<file path="src/rtl/ybus_wbuf.sv">
// Write-back buffer behind the 64-bit datapath: queues {addr, Y, half} pushes,
// drains them over valid/ready and lets loads snoop pending entries by address.
module ybus_wbuf #(
    parameter int unsigned DEPTH = 4,
    parameter int unsigned AW    = 15
) (
    input  logic                       clk,
    input  logic                       reset_n,
    input  logic [63:0]                y,
    input  logic                       mode32,
    input  logic                       wr,
    input  logic [AW-1:0]              waddr,
    output logic                       full,
    output logic                       empty,
    output logic [$clog2(DEPTH+1)-1:0] count,
    output logic                       ovf,
    input  logic                       ovf_clr,
    output logic                       m_valid,
    input  logic                       m_ready,
    output logic [AW-1:0]              m_addr,
    output logic [63:0]                m_data,
    output logic                       m_half,
    input  logic [AW-1:0]              rd_addr,
    output logic                       hit,
    output logic [63:0]                hit_data
);
    localparam int unsigned PW = $clog2(DEPTH);
    localparam int unsigned CW = $clog2(DEPTH + 1);

    logic [AW-1:0]    addr_q [DEPTH];
    logic [63:0]      data_q [DEPTH];
    logic [DEPTH-1:0] half_q;
    logic [PW-1:0]    rd_ptr_q;
    logic [PW-1:0]    wr_ptr_q;
    logic [CW-1:0]    count_q;
    logic [CW-1:0]    count_d;
    logic             full_q;
    logic             empty_q;
    logic             ovf_q;
    logic             pop;
    logic             push;
    logic             drop;
    logic [63:0]      wdata;

    // A full buffer still accepts a push when the head leaves in the same cycle.
    assign pop   = !empty_q && m_ready;
    assign push  = wr && (!full_q || pop);
    assign drop  = wr && full_q && !pop;
    assign wdata = mode32 ? {32'h0, y[31:0]} : y;

    always_comb begin
        count_d = count_q;
        if (push && !pop) begin
            count_d = count_q + CW'(1);
        end else if (pop && !push) begin
            count_d = count_q - CW'(1);
        end
    end

    // Pointers, occupancy flags and sticky overflow.
    always_ff @(posedge clk or negedge reset_n) begin
        if (!reset_n) begin
            rd_ptr_q <= '0;
            wr_ptr_q <= '0;
            count_q  <= '0;
            full_q   <= 1'b0;
            empty_q  <= 1'b1;
            ovf_q    <= 1'b0;
        end else begin
            if (pop) begin
                rd_ptr_q <= rd_ptr_q + PW'(1);
            end
            if (push) begin
                wr_ptr_q <= wr_ptr_q + PW'(1);
            end
            count_q <= count_d;
            full_q  <= (count_d == CW'(DEPTH));
            empty_q <= (count_d == '0);
            if (drop) begin
                ovf_q <= 1'b1;
            end else if (ovf_clr) begin
                ovf_q <= 1'b0;
            end
        end
    end

    // Entry storage; cleared on reset so the head and bypass read zero.
    always_ff @(posedge clk or negedge reset_n) begin
        if (!reset_n) begin
            for (int unsigned i = 0; i < DEPTH; i++) begin
                addr_q[i] <= '0;
                data_q[i] <= '0;
            end
            half_q <= '0;
        end else if (push) begin
            addr_q[wr_ptr_q] <= waddr;
            data_q[wr_ptr_q] <= wdata;
            half_q[wr_ptr_q] <= mode32;
        end
    end

    // Oldest-to-newest scan so the last match (newest push) wins.
    always_comb begin
        hit      = 1'b0;
        hit_data = '0;
        for (int unsigned i = 0; i < DEPTH; i++) begin
            if ((CW'(i) < count_q) && (addr_q[rd_ptr_q + PW'(i)] == rd_addr)) begin
                hit      = 1'b1;
                hit_data = data_q[rd_ptr_q + PW'(i)];
            end
        end
    end

    assign full    = full_q;
    assign empty   = empty_q;
    assign count   = count_q;
    assign ovf     = ovf_q;
    assign m_valid = !empty_q;
    assign m_addr  = addr_q[rd_ptr_q];
    assign m_data  = data_q[rd_ptr_q];
    assign m_half  = half_q[rd_ptr_q];
endmodule

</file>
<file path="config.mk">
export PLATFORM = ihp-sg13g2
export DESIGN_NAME = ybus_wbuf
export DESIGN_NICKNAME = d
export VERILOG_FILES = /design/src/rtl/ybus_wbuf.sv
export SDC_FILE = /design/constraint.sdc
export NUM_CORES = 1
export LEC_CHECK = 0
export BUFFER_PORTS_ARGS = -buffer_cell sg13g2_buf_4
export CAP_MARGIN = 20
export CORE_AREA = 20 20 326 329
export CTS_CLUSTER_SIZE = 5
export DETAILED_ROUTE_END_ITERATION = 10
export DIE_AREA = 0 0 346 349
export PLACE_DENSITY = 0.73
export SLEW_MARGIN = 20
export SYNTH_ARGS = -nofsm -noshare
export SYNTH_HDL_FRONTEND = slang
export SYNTH_SLANG_ARGS = --single-unit
</file>
<file path="constraint.sdc">
create_clock -name clk -period 2.9 [get_ports clk]
set_clock_uncertainty 0.2 [all_clocks]
set_input_delay 0.29 -clock clk [delete_from_list [all_inputs] [get_ports clk]]
set_output_delay 0.29 -clock clk [all_outputs]
set_load 0.03 [all_outputs]
</file>
; After elaboration in Yosys (flattened, before gate mapping)
; Cells that the tools add are included.
[word_totals]
regBits = 330
latchBits = 0
mem_bits_rw = 0
mem_bits_ro = 0
input_bits = 100
out_inout_bits = 152
memories = 0
[classes]
n_addsub = 6
mul = 0
div = 0
n_lt_le_gt_ge = 13
eq_ne = 5
shifts = 0
mux = 48
bitwise_logic = 5
reduce_logical = 19
[op_table]
columns = cell, n
row1 = 64-bit 2-to-1 mux, 14
row2 = 64-bit binary-select mux with 2-bit select, 4
row3 = 256-bit bitwise mux, 1
row4 = 15-bit 2-to-1 mux, 9
row5 = 64-bit demux with 2-bit select, 1
row6 = 15-bit binary-select mux with 2-bit select, 4
row7 = 60-bit bitwise mux, 1
row8 = 15-bit == test, 4
row9 = 15-bit demux with 2-bit select, 1
row10 = 3-bit greater-or-equal comparator (second input constant), 5
row11 = 2-bit inverter with 3-bit output, 5
row12 = 1-bit logical AND, 12
row13 = 1-bit 2-to-1 mux, 8
row14 = 1-bit by 3-bit less-than comparator with 1-bit output (first input constant), 2
row15 = 2-bit by 3-bit less-than comparator with 1-bit output (first input constant), 2
row16 = 2-bit by 3-bit less-than comparator with 1-bit output (second input constant), 2
row17 = 3-bit 2-to-1 mux, 2
row18 = 2-bit by 1-bit adder with 2-bit output (second input constant), 2
row19 = 2-bit adder (second input constant), 2
row20 = 4-bit bitwise mux, 1
row21 = 1-bit logical NOT, 4
row22 = 3-bit by 1-bit adder with 3-bit output (second input constant), 1
row23 = 3-bit == test (second input constant), 1
row24 = 3-bit logical NOT, 1
row25 = other kinds (7), 7

; Longest topological paths before layout
; Gate-level depths: netlist of the first run.
[logic_depth]
word_depth = 10
depth_mapped = 17
ltp_nobuf = 9

; Worst setup path before layout of the first run
; Ideal clock, no wire load.
[synth_path]
kind = register -> output
startpoint = register rd_ptr_q[1]
endpoint = output hit_data[0]
arrival_ns = 2.042
t_required_ns = 2.410
setup_slack_ns = 0.368
path_stages_with_launch = 15
path_buffers = 5
cell_sequence = dfrbpq_1 buf_8 buf_16 mux2_1 xor2_1 or4_1 a21oi_2 and4_1 buf_2 buf_8 buf_4 mux2_1 mux2_1 or4_1 a22oi_1
[synth_via]
elab_chain_len = 10
[synth_rtl]
columns = item, line_no
row1 = "start, declared", 33  ; logic [PW-1:0] rd_ptr_q;
row2 = "start signal, assigned", 71  ; rd_ptr_q <= rd_ptr_q + PW'(1);
row3 = 2-bit by 1-bit adder with 2-bit output or 2-bit inverter with 3-bit output (tied branches), "107, 109"
row4 = 2-bit inverter with 3-bit output (implied by the code) or 15-bit binary-select mux with 2-bit select (tied branches), "107, 109"
row5 = 15-bit binary-select mux with 2-bit select or 15-bit 2-to-1 mux (tied branches), 107  ; if ((CW'(i) < count_q) && (addr_q[rd_ptr_q + PW'(i)] == rd_addr)) begin
row6 = 15-bit 2-to-1 mux (implied by the code), 107
row7 = 15-bit 2-to-1 mux (implied by the code) or 15-bit == test (tied branches), 107
row8 = 15-bit == test or 1-bit logical AND (tied branches), 107
row9 = 1-bit logical AND or 64-bit 2-to-1 mux (tied branches), 107
row10 = 64-bit 2-to-1 mux (2 in a row), 107
row11 = 64-bit 2-to-1 mux *, 107
row12 = "end, declared", 25  ; output logic [63:0] hit_data
; Mark *: on every way between the ends. The rest lies on a longest branch, timed or not. The select of a mux whose other input is x is not followed.

; Final worst setup path of the first run
[layout_path]
startpoint = register rd_ptr_q[1]
endpoint = output hit_data[40]
; The elaborated chain is that of the path after synthesis.

==> results of run 1 <==
-- layout make-up --
cell class / instances / area (um^2) / share of cell area
Multi-Input combinational cell: 1920 / 26000 / 0.449
Sequential cell: 330 / 16200 / 0.279
Timing Repair Buffer: 847 / 11000 / 0.189
Clock buffer: 97 / 4400 / 0.0759
Inverter: 81 / 446 / 0.00769
-- worst max-delay path: stages, from the launching register on --
cell and delay, ps:
dfrbpq_2 220, buf_8 120, buf_4 120, mux4_1 150, xnor2_1 150, and4_1 210
nand4_1 220, buf_8 190, buf_16 100, buf_8 70, mux2_1 120, mux2_1 120
or4_1 220, a22oi_1 160, buf_4 170
-- cell usage after synthesis --
| cell | count | area share |
|---|---|---|
| mux2_1 | 638 | 0.25 |
| dfrbpq_1 | 330 | 0.35 |
| buf_1 | 294 | 0.046 |
| o21ai_1 | 209 | 0.041 |
| nor2_1 | 208 | 0.033 |
| a21oi_1 | 147 | 0.029 |
| nand2_1 | 146 | 0.023 |
| nor3_1 | 131 | 0.026 |
| nand2b_1 | 99 | 0.019 |
| mux4_1 | 84 | 0.069 |
| inv_1 | 80 | 0.0094 |
| a22oi_1 | 71 | 0.017 |
| or4_1 | 65 | 0.020 |
| xnor2_1 | 55 | 0.017 |
| buf_2 | 43 | 0.0084 |
| buf_4 | 29 | 0.0091 |
| buf_8 | 16 | 0.0082 |
| nand4_1 | 15 | 0.0035 |
| xor2_1 | 10 | 0.0031 |
| buf_16 | 8 | 0.0078 |
| nand3_1 | 7 | 0.0014 |
| nor2b_1 | 7 | 0.0014 |
| or2_1 | 5 | 0.00098 |
| nor4_1 | 4 | 0.00094 |
| and2_1 | 3 | 0.00059 |
| and4_1 | 3 | 0.00094 |
| mux2_2 | 3 | 0.0013 |
| a21o_1 | 2 | 0.00055 |
| a21oi_2 | 2 | 0.00063 |
| a221oi_1 | 2 | 0.00063 |
| or3_1 | 2 | 0.00055 |
| and3_1 | 1 | 0.00027 |
| inv_4 | 1 | 0.00024 |
| nor4_2 | 1 | 0.00047 |
-- sequential cells by signal, summed over array words and instances, names as in the netlist --
register / flops
wr_ptr_q: 2
ovf: 1
addr_q: 60
half_q: 4
full: 1
data_q: 256
empty: 1
rd_ptr_q: 2
count: 3
-- timing repair --
item	in CTS	in global routing
resized for setup	86	77
setup buffers	31	26
pin swaps	74	70
endpoints found under the hold margin	298	0
setup endpoints to repair	68	70
hold buffers	80	0
-- through the flow --
| stage | cell area [um^2] | total power [mW] | cells | hold WS (ps) |
|---|---|---|---|---|
| 2_1_floorplan | 46300 | 22.0 | 2721 | 79.5 |
| 3_3_place_gp | 50600 | 25.4 | 3043 | 85.6 |
| 3_5_place_dp | 50600 | 26.0 | 3045 | 89.5 |
| 4_1_cts | 57100 | 33.1 | 3252 | 4.07 |
| 5_1_grt | 58000 | 35.0 | 3275 | 19.3 |
| 6_report | 58000 | 33.4 | 3275 | 54.5 |
-- report_power, final --
group	internal [mW]	switching, mW	total (mW)
Combinational	8.20	7.52	15.7
Clock	4.84	1.84	6.68
Sequential	9.31	1.73	11.0
Total	22.3	11.1	33.4
-- layer usage --
layer / track usage / vias to the layer above / wire (um)
Metal5: 0 / - / 88
Metal3: 0.185 / 890 / 49600
Metal1: - / 11037 / -
Metal4: 0.00471 / 12 / 5760
Metal2: 0.298 / 10922 / 57900
-- path summary, 6_finish.rpt --
| path | start | to | slack (ps) |
|---|---|---|---|
| worst max-delay path | rd_ptr_q[1] | hit_data[40] | -270 |
| worst min register to register | wr_ptr_q[0] | wr_ptr_q[0] | 100 |
| max in group asynchronous | reset_n | addr_q[19] | 1200 |
| min in group asynchronous | reset_n | data_q[218] | 390 |
| worst min-delay path | y[53] | data_q[181] | 50 |
| worst max register to register | empty | data_q[9] | 650 |
-- kinds of logic (layout without fill, tap and decap cells) --
group           count (synthesis)  count (layout)  share of synthesized area
compound gates                433             433                     0.0883
xor+xnor                       65              65                     0.0204
buf+inv                       471            1025                     0.0893
flops                         330             330                      0.349
mux                           725             725                      0.321
simple gates                  697             697                      0.132
==> impl_metrics.csv, run 1 <==
group,metric,value,unit
place,place.port_buffers,251,
routing,first_pass_iters,5,
worst_setup_path,cp_max_fo,8,
floorplan,num_io_pins,252,
worst_setup_path,endpoint_kind,"primary output",
global_route,track_usage,0.119,
timing,rsz0062_at_grt,"yes",
place,post-place-ws,-261,ps
synth,syn-num-nets,2821,
worst_setup_path,r2r_cells,6,
synth,synth.yosys.seq_area_share,0.349,
routing,viasPerCell,6.98,
floorplan,die-height,349,um
floorplan,initial_utilization,0.494,
finish,drive_gt1_frac,0.164,
finish,final_common_cell,"mux2_1",
finish,area_growth,25.4,%
finish,nFillCells,4423,
job,maxCapViolCount,0,
worst_setup_path,worstPathArrival,2680,ps
timing,worst_slew_pin_slew,589,ps
synth,synth_cells,2721,
run_status,status,"finished, violations left",
worst_hold_path,hold_class,"in2reg",
timing,finalCritPeriodShare,1.09,
timing,slew-limit-headroom,0.765,
synth,ys_seq_elements,330,
clock_tree,clkTransAtPathRegs,20,ps
clock_tree,clk_latency,330,ps
pwr,leakage,2800,nW
timing,setup_violations,64,
routing,via_count,22861,
worst_hold_path,min_path_cells,3,
synth,syn_area,46300,um^2
routing,routed_wl,113,mm
routing,antenna_left,0,
clock_tree,numCtsBuffers,83,
timing,hold_viol_final,0,
worst_setup_path,cp.required,2410,ps
floorplan,rows,81,
timing,layout_setup_ws,-274,ps
timing,drv_fanout,1,
timing,drv_slew,0,
timing,period_needed,3170,ps
finish,final_core_util,0.620,
synth,yosysUniqueCellTypes,34,
worst_setup_path,critical_path_class,"reg2out",
synth,ys_warn_count,1,
clock_tree,ctsHtreeMaxLevel,4,
routing,drc,0,
global_route,antenna_found_initial,0,
clock_tree,clockBufferDepth,3,
clock_tree,cts_tree,"done",
pwr,cellPowerDensity,576,nW/um^2
synth,synth_area_per_cell,17.0,um^2
pwr,ir_drop,5.73,mV
clock_tree,cts_sinks,330,
finish,antenna_cells,0,
global_route,grt_max_degree,17,
finish,mostFrequentLayoutCells,"636 x mux2_1, 346 x buf_1, 328 x dfrbpq_1",
finish,fin_nets,3363,
global_route,grt_pass1_wl,170,mm
floorplan,tap_cells,0,
routing,wire_per_inst,34.6,um
place,hpwl,86.1,mm
run_status,violations,"max-fanout violations, negative setup slack",
clock_tree,cts_root_buffer,"buf_16",
floorplan,die_area,121000,um^2
place,gp_congestion,0.575,
timing,setup_tns,-13330,ps
routing,drt_iter0_markers,1451,
floorplan,die_w,346,um
worst_setup_path,startpoint_type,"flip-flop",
floorplan,core_area,93600,um^2
timing,max_clock_freq,315,MHz
global_route,gr-total-overflow,0,
global_route,grt_pass1_vias,22833,
No activity file was read; power rests on OpenSTA's default activity.
==> run 2, diff against run 1 <==
--- a/config.mk
+++ b/config.mk
@@ -12,6 +12,7 @@
 export DETAILED_ROUTE_END_ITERATION = 10
 export DIE_AREA = 0 0 346 349
 export PLACE_DENSITY = 0.73
+export REMOVE_ABC_BUFFERS = 1
 export SLEW_MARGIN = 20
 export SYNTH_ARGS = -nofsm -noshare
 export SYNTH_HDL_FRONTEND = slang
==> run 2 against run 1 <==
Against the previous run: the flow still finishes with violations (max-fanout violations, negative setup slack); worst setup slack worse by 64 ps; final cell count is 0.61% lower; core utilization is 0.51 points lower; total power is 0.73% lower; clock power hardly changed; die area stayed put; design area is 0.83% lower; critical path type unchanged; largest cell class unchanged; largest power group unchanged; highest routed layer unchanged.
==> impl_metrics.csv, run 2 (synthesized netlist as in run 1, its figures left out) <==
group,metric,value,unit
run_status,status,"finished, violations left",
run_status,violations,"max-fanout violations, negative setup slack",
place,gp_congestion,0.560,
place,hpwl,85.6,mm
worst_setup_path,cpMaxStageDelayCell,"and4_2",
worst_setup_path,crit_chain,"buf_8 > buf_1 > mux4_1 > xnor2_1 > and4_1 > and4_2 > buf_16 > buf_16 > buf_8 > mux2_1 > mux2_1 > or4_1 > a22oi_1 > buf_4",
global_route,track_usage,0.119,
worst_hold_path,hold_class,"in2reg",
finish,register_area,16200,um^2
routing,drt_iter0_markers,1481,
finish,nFillCells,4432,
pwr,leakage,2820,nW
clock_tree,cts_sinks,330,
clock_tree,cts_tree,"done",
finish,finalInstanceArea,57500,um^2
timing,worst_slew_pin_slew,363,ps
clock_tree,clkTransAtPathRegs,20,ps
finish,antenna_cells,0,
global_route,gr-total-overflow,0,
worst_hold_path,min_path_cells,3,
worst_setup_path,startpoint_type,"flip-flop",
routing,antenna_left,0,
timing,setup_tns,-16160,ps
worst_setup_path,slowest_delay,260,ps
worst_hold_path,hold_path_end,"data_q[121]",
floorplan,die_w,346,um
pwr,ir_drop,7.44,mV
floorplan,die-height,349,um
place,place.port_buffers,251,
timing,slew-limit-headroom,0.855,
timing,whs,40.0,ps
finish,regMostFlops,"data_q",
worst_setup_path,worstPathArrival,2750,ps
finish,largest_reg_flops,256,
routing,via_count,22787,
pwr,cellPowerDensity,577,nW/um^2
finish,multi_input_area,26000,um^2
finish,final_core_util,0.614,
timing,rsz0062_at_grt,"yes",
timing,hold_viol_final,0,
worst_setup_path,cp_max_fo,7,
worst_setup_path,regToRegEndpoint,"data_q[117]",
routing,drc,0,
clock_tree,clockBufferDepth,3,
routing,routed_wl,113,mm
timing,max_clock_freq,309,MHz
floorplan,core_area,93600,um^2
worst_setup_path,cp.required,2410,ps
clock_tree,clk_latency,330,ps
timing,period_needed,3240,ps
worst_setup_path,critical_path_class,"reg2out",
worst_setup_path,cp_num_cells,14,
floorplan,num_io_pins,252,
floorplan,die_area,121000,um^2
finish,drive_gt1_frac,0.159,
global_route,antenna_found_initial,0,
global_route,grt_max_degree,17,
finish,fin_nets,3343,
place,place_inst,3043,
clock_tree,ctsHtreeMaxLevel,4,
worst_setup_path,endpoint_kind,"primary output",
floorplan,rows,81,
timing,finalCritPeriodShare,1.12,
timing,setup_violations,65,
worst_setup_path,worstPathBufferInverterCount,6,
routing,viasPerCell,7.00,
timing,layout_setup_ws,-337,ps
clock_tree,numCtsBuffers,83,
routing,first_pass_iters,5,
worst_setup_path,r2r_cells,9,
timing,drv_fanout,1,
place,dpl-instance-area,50600,um^2
finish,reg_top3,"data_q: 256 flops, addr_q: 60 flops, half_q: 4 flops",
clock_tree,cts_root_buffer,"buf_16",
finish,mostFrequentLayoutCells,"638 x mux2_1, 344 x buf_1, 328 x dfrbpq_1",
pwr,total_power,33.2,mW
global_route,grt_pass1_vias,22803,
finish,final_cells,3255,
floorplan,initial_utilization,0.494,
worst_hold_path,hp-start,"y[57]",
routing,wire_per_inst,34.7,um
timing,drv_slew,0,
global_route,grt_pass1_wl,171,mm
worst_setup_path,cpLargestDelayFamily,"simple AND/OR/NAND/NOR gates",
finish,final_common_cell,"mux2_1",
worst_setup_path,critPathLaunch,"rd_ptr_q[0]",
floorplan,tap_cells,0,
place,post-place-ws,-157,ps
job,maxCapViolCount,0,
finish,area_growth,24.3,%
worst_setup_path,r2r_start,"empty",
worst_setup_path,regToRegSetupSlack,590,ps
==> run 2: cell count changes in the layout (fill, tap and decap cells not counted), sizes merged <==
| cell | change |
|---|---|
| buf | -14 |
| dlygate4sd3 | -6 |
==> run 2: area by class of cell <==
cell class,count,area share
Clock buffer,97,0.0765
Timing Repair Buffer,827,0.183
Multi-Input combinational cell,1920,0.452
Sequential cell,330,0.281
Inverter,81,0.00776
==> run 2: worst max-delay path by stage <==
stage	slack [ps]	endpoint
after global routing	-530	hit_data[33]
after global placement	-120	hit_data[32]
after floorplan	-10590	hit_data[55]
after CTS	-330	hit_data[3]
after detailed placement	-160	hit_data[32]
final	-340	hit_data[44]
==> run 2: worst reg2reg max path, delay by kind of cell (launching register included) <==
| family | cells | stage delay [ps] |
|---|---|---|
| AOI/OAI and AO/OA | 2 | 370 |
| buffers and inverters | 4 | 680 |
| DFF | 1 | 230 |
| and+or+nand+nor | 3 | 710 |
==> run 2: what timing repair did <==
item | 4_1_cts | 5_1_grt
hold endpoints to repair | 274 | 0
resized for setup | 79 | 40
hold buffers | 74 | 0
pin swaps | 69 | 54
setup endpoints to repair | 69 | 75
setup buffers | 35 | 8
==> run 2: routing by layer <==
metal / wire [um] / global-route usage
Metal2: 57600 / 0.299
Metal3: 49300 / 0.186
Metal4: 6090 / 0.00390
Metal5: 39 / 0
==> run 2: power by group <==
part	switching (mW)	internal [mW]
Sequential	1.72	9.30
Clock	1.83	4.84
Combinational	7.37	8.13
==> run 3, diff against run 2 <==
--- a/config.mk
+++ b/config.mk
@@ -5,12 +5,13 @@
 export SDC_FILE = /design/constraint.sdc
 export NUM_CORES = 1
 export LEC_CHECK = 0
+export ABC_AREA = 1
 export BUFFER_PORTS_ARGS = -buffer_cell sg13g2_buf_4
 export CAP_MARGIN = 20
-export CORE_AREA = 20 20 326 329
+export CORE_AREA = 20 20 319 322
 export CTS_CLUSTER_SIZE = 5
 export DETAILED_ROUTE_END_ITERATION = 10
-export DIE_AREA = 0 0 346 349
+export DIE_AREA = 0 0 339 342
 export PLACE_DENSITY = 0.73
 export REMOVE_ABC_BUFFERS = 1
 export SLEW_MARGIN = 20
==> run 3 against run 2 <==
Against the previous run: the flow finishes with violations (max-fanout violations); wire length decreased by 4.3%; flip-flop and latch count unchanged; non-clock buffer count increased by 4; worst setup slack improved by 470 ps; final cell count increased by 29%; via count increased by 11%; combinational power about the same; fmax increased by 17%; highest routed layer unchanged.
==> impl_metrics.csv, run 3 <==
group,metric,value,unit
clock_tree,clk_latency,320,ps
timing,period_needed,2770,ps
routing,routed_wl,108,mm
worst_setup_path,worstPathArrival,2280,ps
finish,final_core_util,0.627,
synth,ys_seq_elements,330,
synth,syn_area,44400,um^2
synth,yosysTopAreaCell,"dfrbpq_1",
finish,finalInstanceArea,55900,um^2
routing,viasPerCell,6.00,
global_route,grt_max_degree,17,
routing,antenna_left,0,
finish,drive_gt1_frac,0.179,
finish,largest_reg_flops,256,
worst_setup_path,startpoint_type,"flip-flop",
floorplan,die-height,342,um
floorplan,die_area,116000,um^2
place,hpwl,85.2,mm
synth,ys.flop_type,"dfrbpq_1",
synth,ys_warn_count,1,
place,place.port_buffers,251,
routing,drt_iter0_markers,1465,
timing,drv_slew,0,
global_route,gr-total-overflow,0,
timing,worst_slew_pin_slew,297,ps
synth,yosys-top-cells-area,"dfrbpq_1 36%, nand2_1 16%, o21ai_1 13%",
timing,rsz0062_at_grt,"yes",
place,gp_congestion,0.535,
worst_setup_path,critical_path_class,"reg2out",
timing,hold_viol_final,0,
routing,wire_per_inst,25.7,um
finish,final_common_cell,"nand2_1",
synth,synth_cells,3553,
worst_hold_path,hold_class,"in2reg",
global_route,antenna_found_initial,2,
finish,mostFrequentLayoutCells,"941 x nand2_1, 613 x o21ai_1, 366 x buf_1",
synth,yosysUniqueCellTypes,29,
place,dpl-instance-area,48700,um^2
clock_tree,cts_tree,"done",
job,maxCapViolCount,0,
synth,yosysMostFrequentCell,"nand2_1",
finish,regMostFlops,"data_q",
floorplan,num_io_pins,252,
floorplan,rows,79,
timing,drv_fanout,1,
clock_tree,cts_root_buffer,"buf_16",
synth,synthTopCellsByCount,"1000 x nand2_1, 613 x o21ai_1, 330 x dfrbpq_1, 293 x nor2_1, 234 x inv_1",
worst_setup_path,cp_max_fo,8,
floorplan,tap_cells,0,
clock_tree,clockBufferDepth,3,
finish,reg_top3,"data_q: 256 flops, addr_q: 60 flops, half_q: 4 flops",
synth,synth.yosys.seq_area_share,0.364,
routing,drc,0,
run_status,status,"finished, violations left",
clock_tree,clkTransAtPathRegs,20,ps
global_route,grt_pass1_wl,164,mm
pwr,ir_drop,18.3,mV
global_route,track_usage,0.118,
finish,nFillCells,4668,
routing,via_count,25220,
clock_tree,ctsHtreeMaxLevel,4,
floorplan,core_area,89200,um^2
synth,synth_area_per_cell,12.5,um^2
worst_setup_path,cp.required,2410,ps
timing,max_clock_freq,361,MHz
worst_setup_path,endpoint_kind,"primary output",
global_route,grt_pass1_vias,24118,
pwr,cellPowerDensity,569,nW/um^2
synth,synth_top_area_frac,0.364,
finish,fin_nets,4290,
floorplan,initial_utilization,0.498,
timing,finalCritPeriodShare,0.954,
routing,first_pass_iters,5,
floorplan,die_w,339,um
pwr,leakage,2530,nW
timing,whs,69.7,ps
run_status,violations,"max-fanout violations",
finish,area_growth,25.9,%
timing,slew-limit-headroom,0.881,
clock_tree,cts_sinks,330,
timing,setup_violations,0,
clock_tree,numCtsBuffers,83,
[run 3: worst paths after layout]
kind                              from            to  slack (ps)  cells past startpoint
min in group asynchronous      reset_n   data_q[177]         170                      2
min                              y[56]   data_q[120]          70                      4
max                        rd_ptr_q[0]  hit_data[34]         130                     20
max reg2reg                      empty     half_q[1]         720                     11
min reg2reg                  half_q[2]     half_q[2]         110                      2
max in group asynchronous      reset_n   data_q[128]        1680                      5
[run 3: logic make-up (layout without fill, tap and decap cells)]
group           count (synthesis)  count (layout)  synth area share
xor+xnor                       21              21           0.00687
other cells                     0               1                 0
flops                         330             330             0.364
simple gates                 1809            1809             0.324
compound gates                812             812             0.171
mux                            65              65            0.0266
buf+inv                       516            1165             0.107
[run 3: layout make-up]
| class | count | area, um^2 | area share |
|---|---|---|---|
| timing repair buffer | 831 | 10000 | 0.179 |
| sequential | 330 | 16200 | 0.289 |
| antenna | 1 | 5.44 | 0.0000975 |
| inverter | 237 | 1330 | 0.0238 |
| clock buffer | 97 | 4400 | 0.0788 |
| multi-input combinational | 2707 | 24000 | 0.429 |
[run 3: metrics by stage]
| stage | TNS, ps | worst slack [ps] | instances | power [mW] |
|---|---|---|---|---|
| 2_1_floorplan | -1790030 | -13090 | 3274 | 18.8 |
| 3_3_place_gp | 0 | 211 | 4029 | 23.8 |
| 3_5_place_dp | 0 | 171 | 4029 | 24.0 |
| 4_1_cts | 0 | 2.34 | 4184 | 31.0 |
| 5_1_grt | -1900 | -64.3 | 4202 | 33.7 |
| 6_report | 0 | 133 | 4203 | 31.8 |
[run 3: what timing repair did]
action | 4_1_cts | 5_1_grt
hold buffers | 54 | 0
gates resized for setup | 44 | 281
endpoints found under the setup margin | 64 | 64
endpoints found under the hold margin | 200 | 0
pin swaps | 7 | 60
setup buffers | 4 | 19
[run 3: critical path, stage by stage (launching register included)]
cell and delay [ps]:
dfrbpq_2 240, buf_8 130, buf_16 80, buf_8 80
buf_8 70, nand2_2 60, nand3_1 80, buf_1 80
a21oi_1 70, nor2_1 80, nand2_1 90, nor2_2 80
nand2_2 70, nor2_2 130, inv_4 70, buf_4 100
buf_2 100, nor2b_1 80, nor2b_1 60, a21oi_2 100
buf_8 100
[run 3: power breakdown]
| part | total [mW] | internal [mW] | switching (mW) |
|---|---|---|---|
| Sequential | 9.83 | 8.99 | 0.841 |
| Clock | 6.63 | 4.84 | 1.79 |
| Combinational | 15.3 | 5.94 | 9.38 |
[run 3: routing by layer]
| layer | up-vias | track usage | wire length (um) |
|---|---|---|---|
| Metal1 | 12970 | - | - |
| Metal2 | 11458 | 0.286 | 55000 |
| Metal3 | 783 | 0.192 | 47900 |
| Metal4 | 9 | 0.00257 | 5220 |
| Metal5 | - | 0 | 88 |
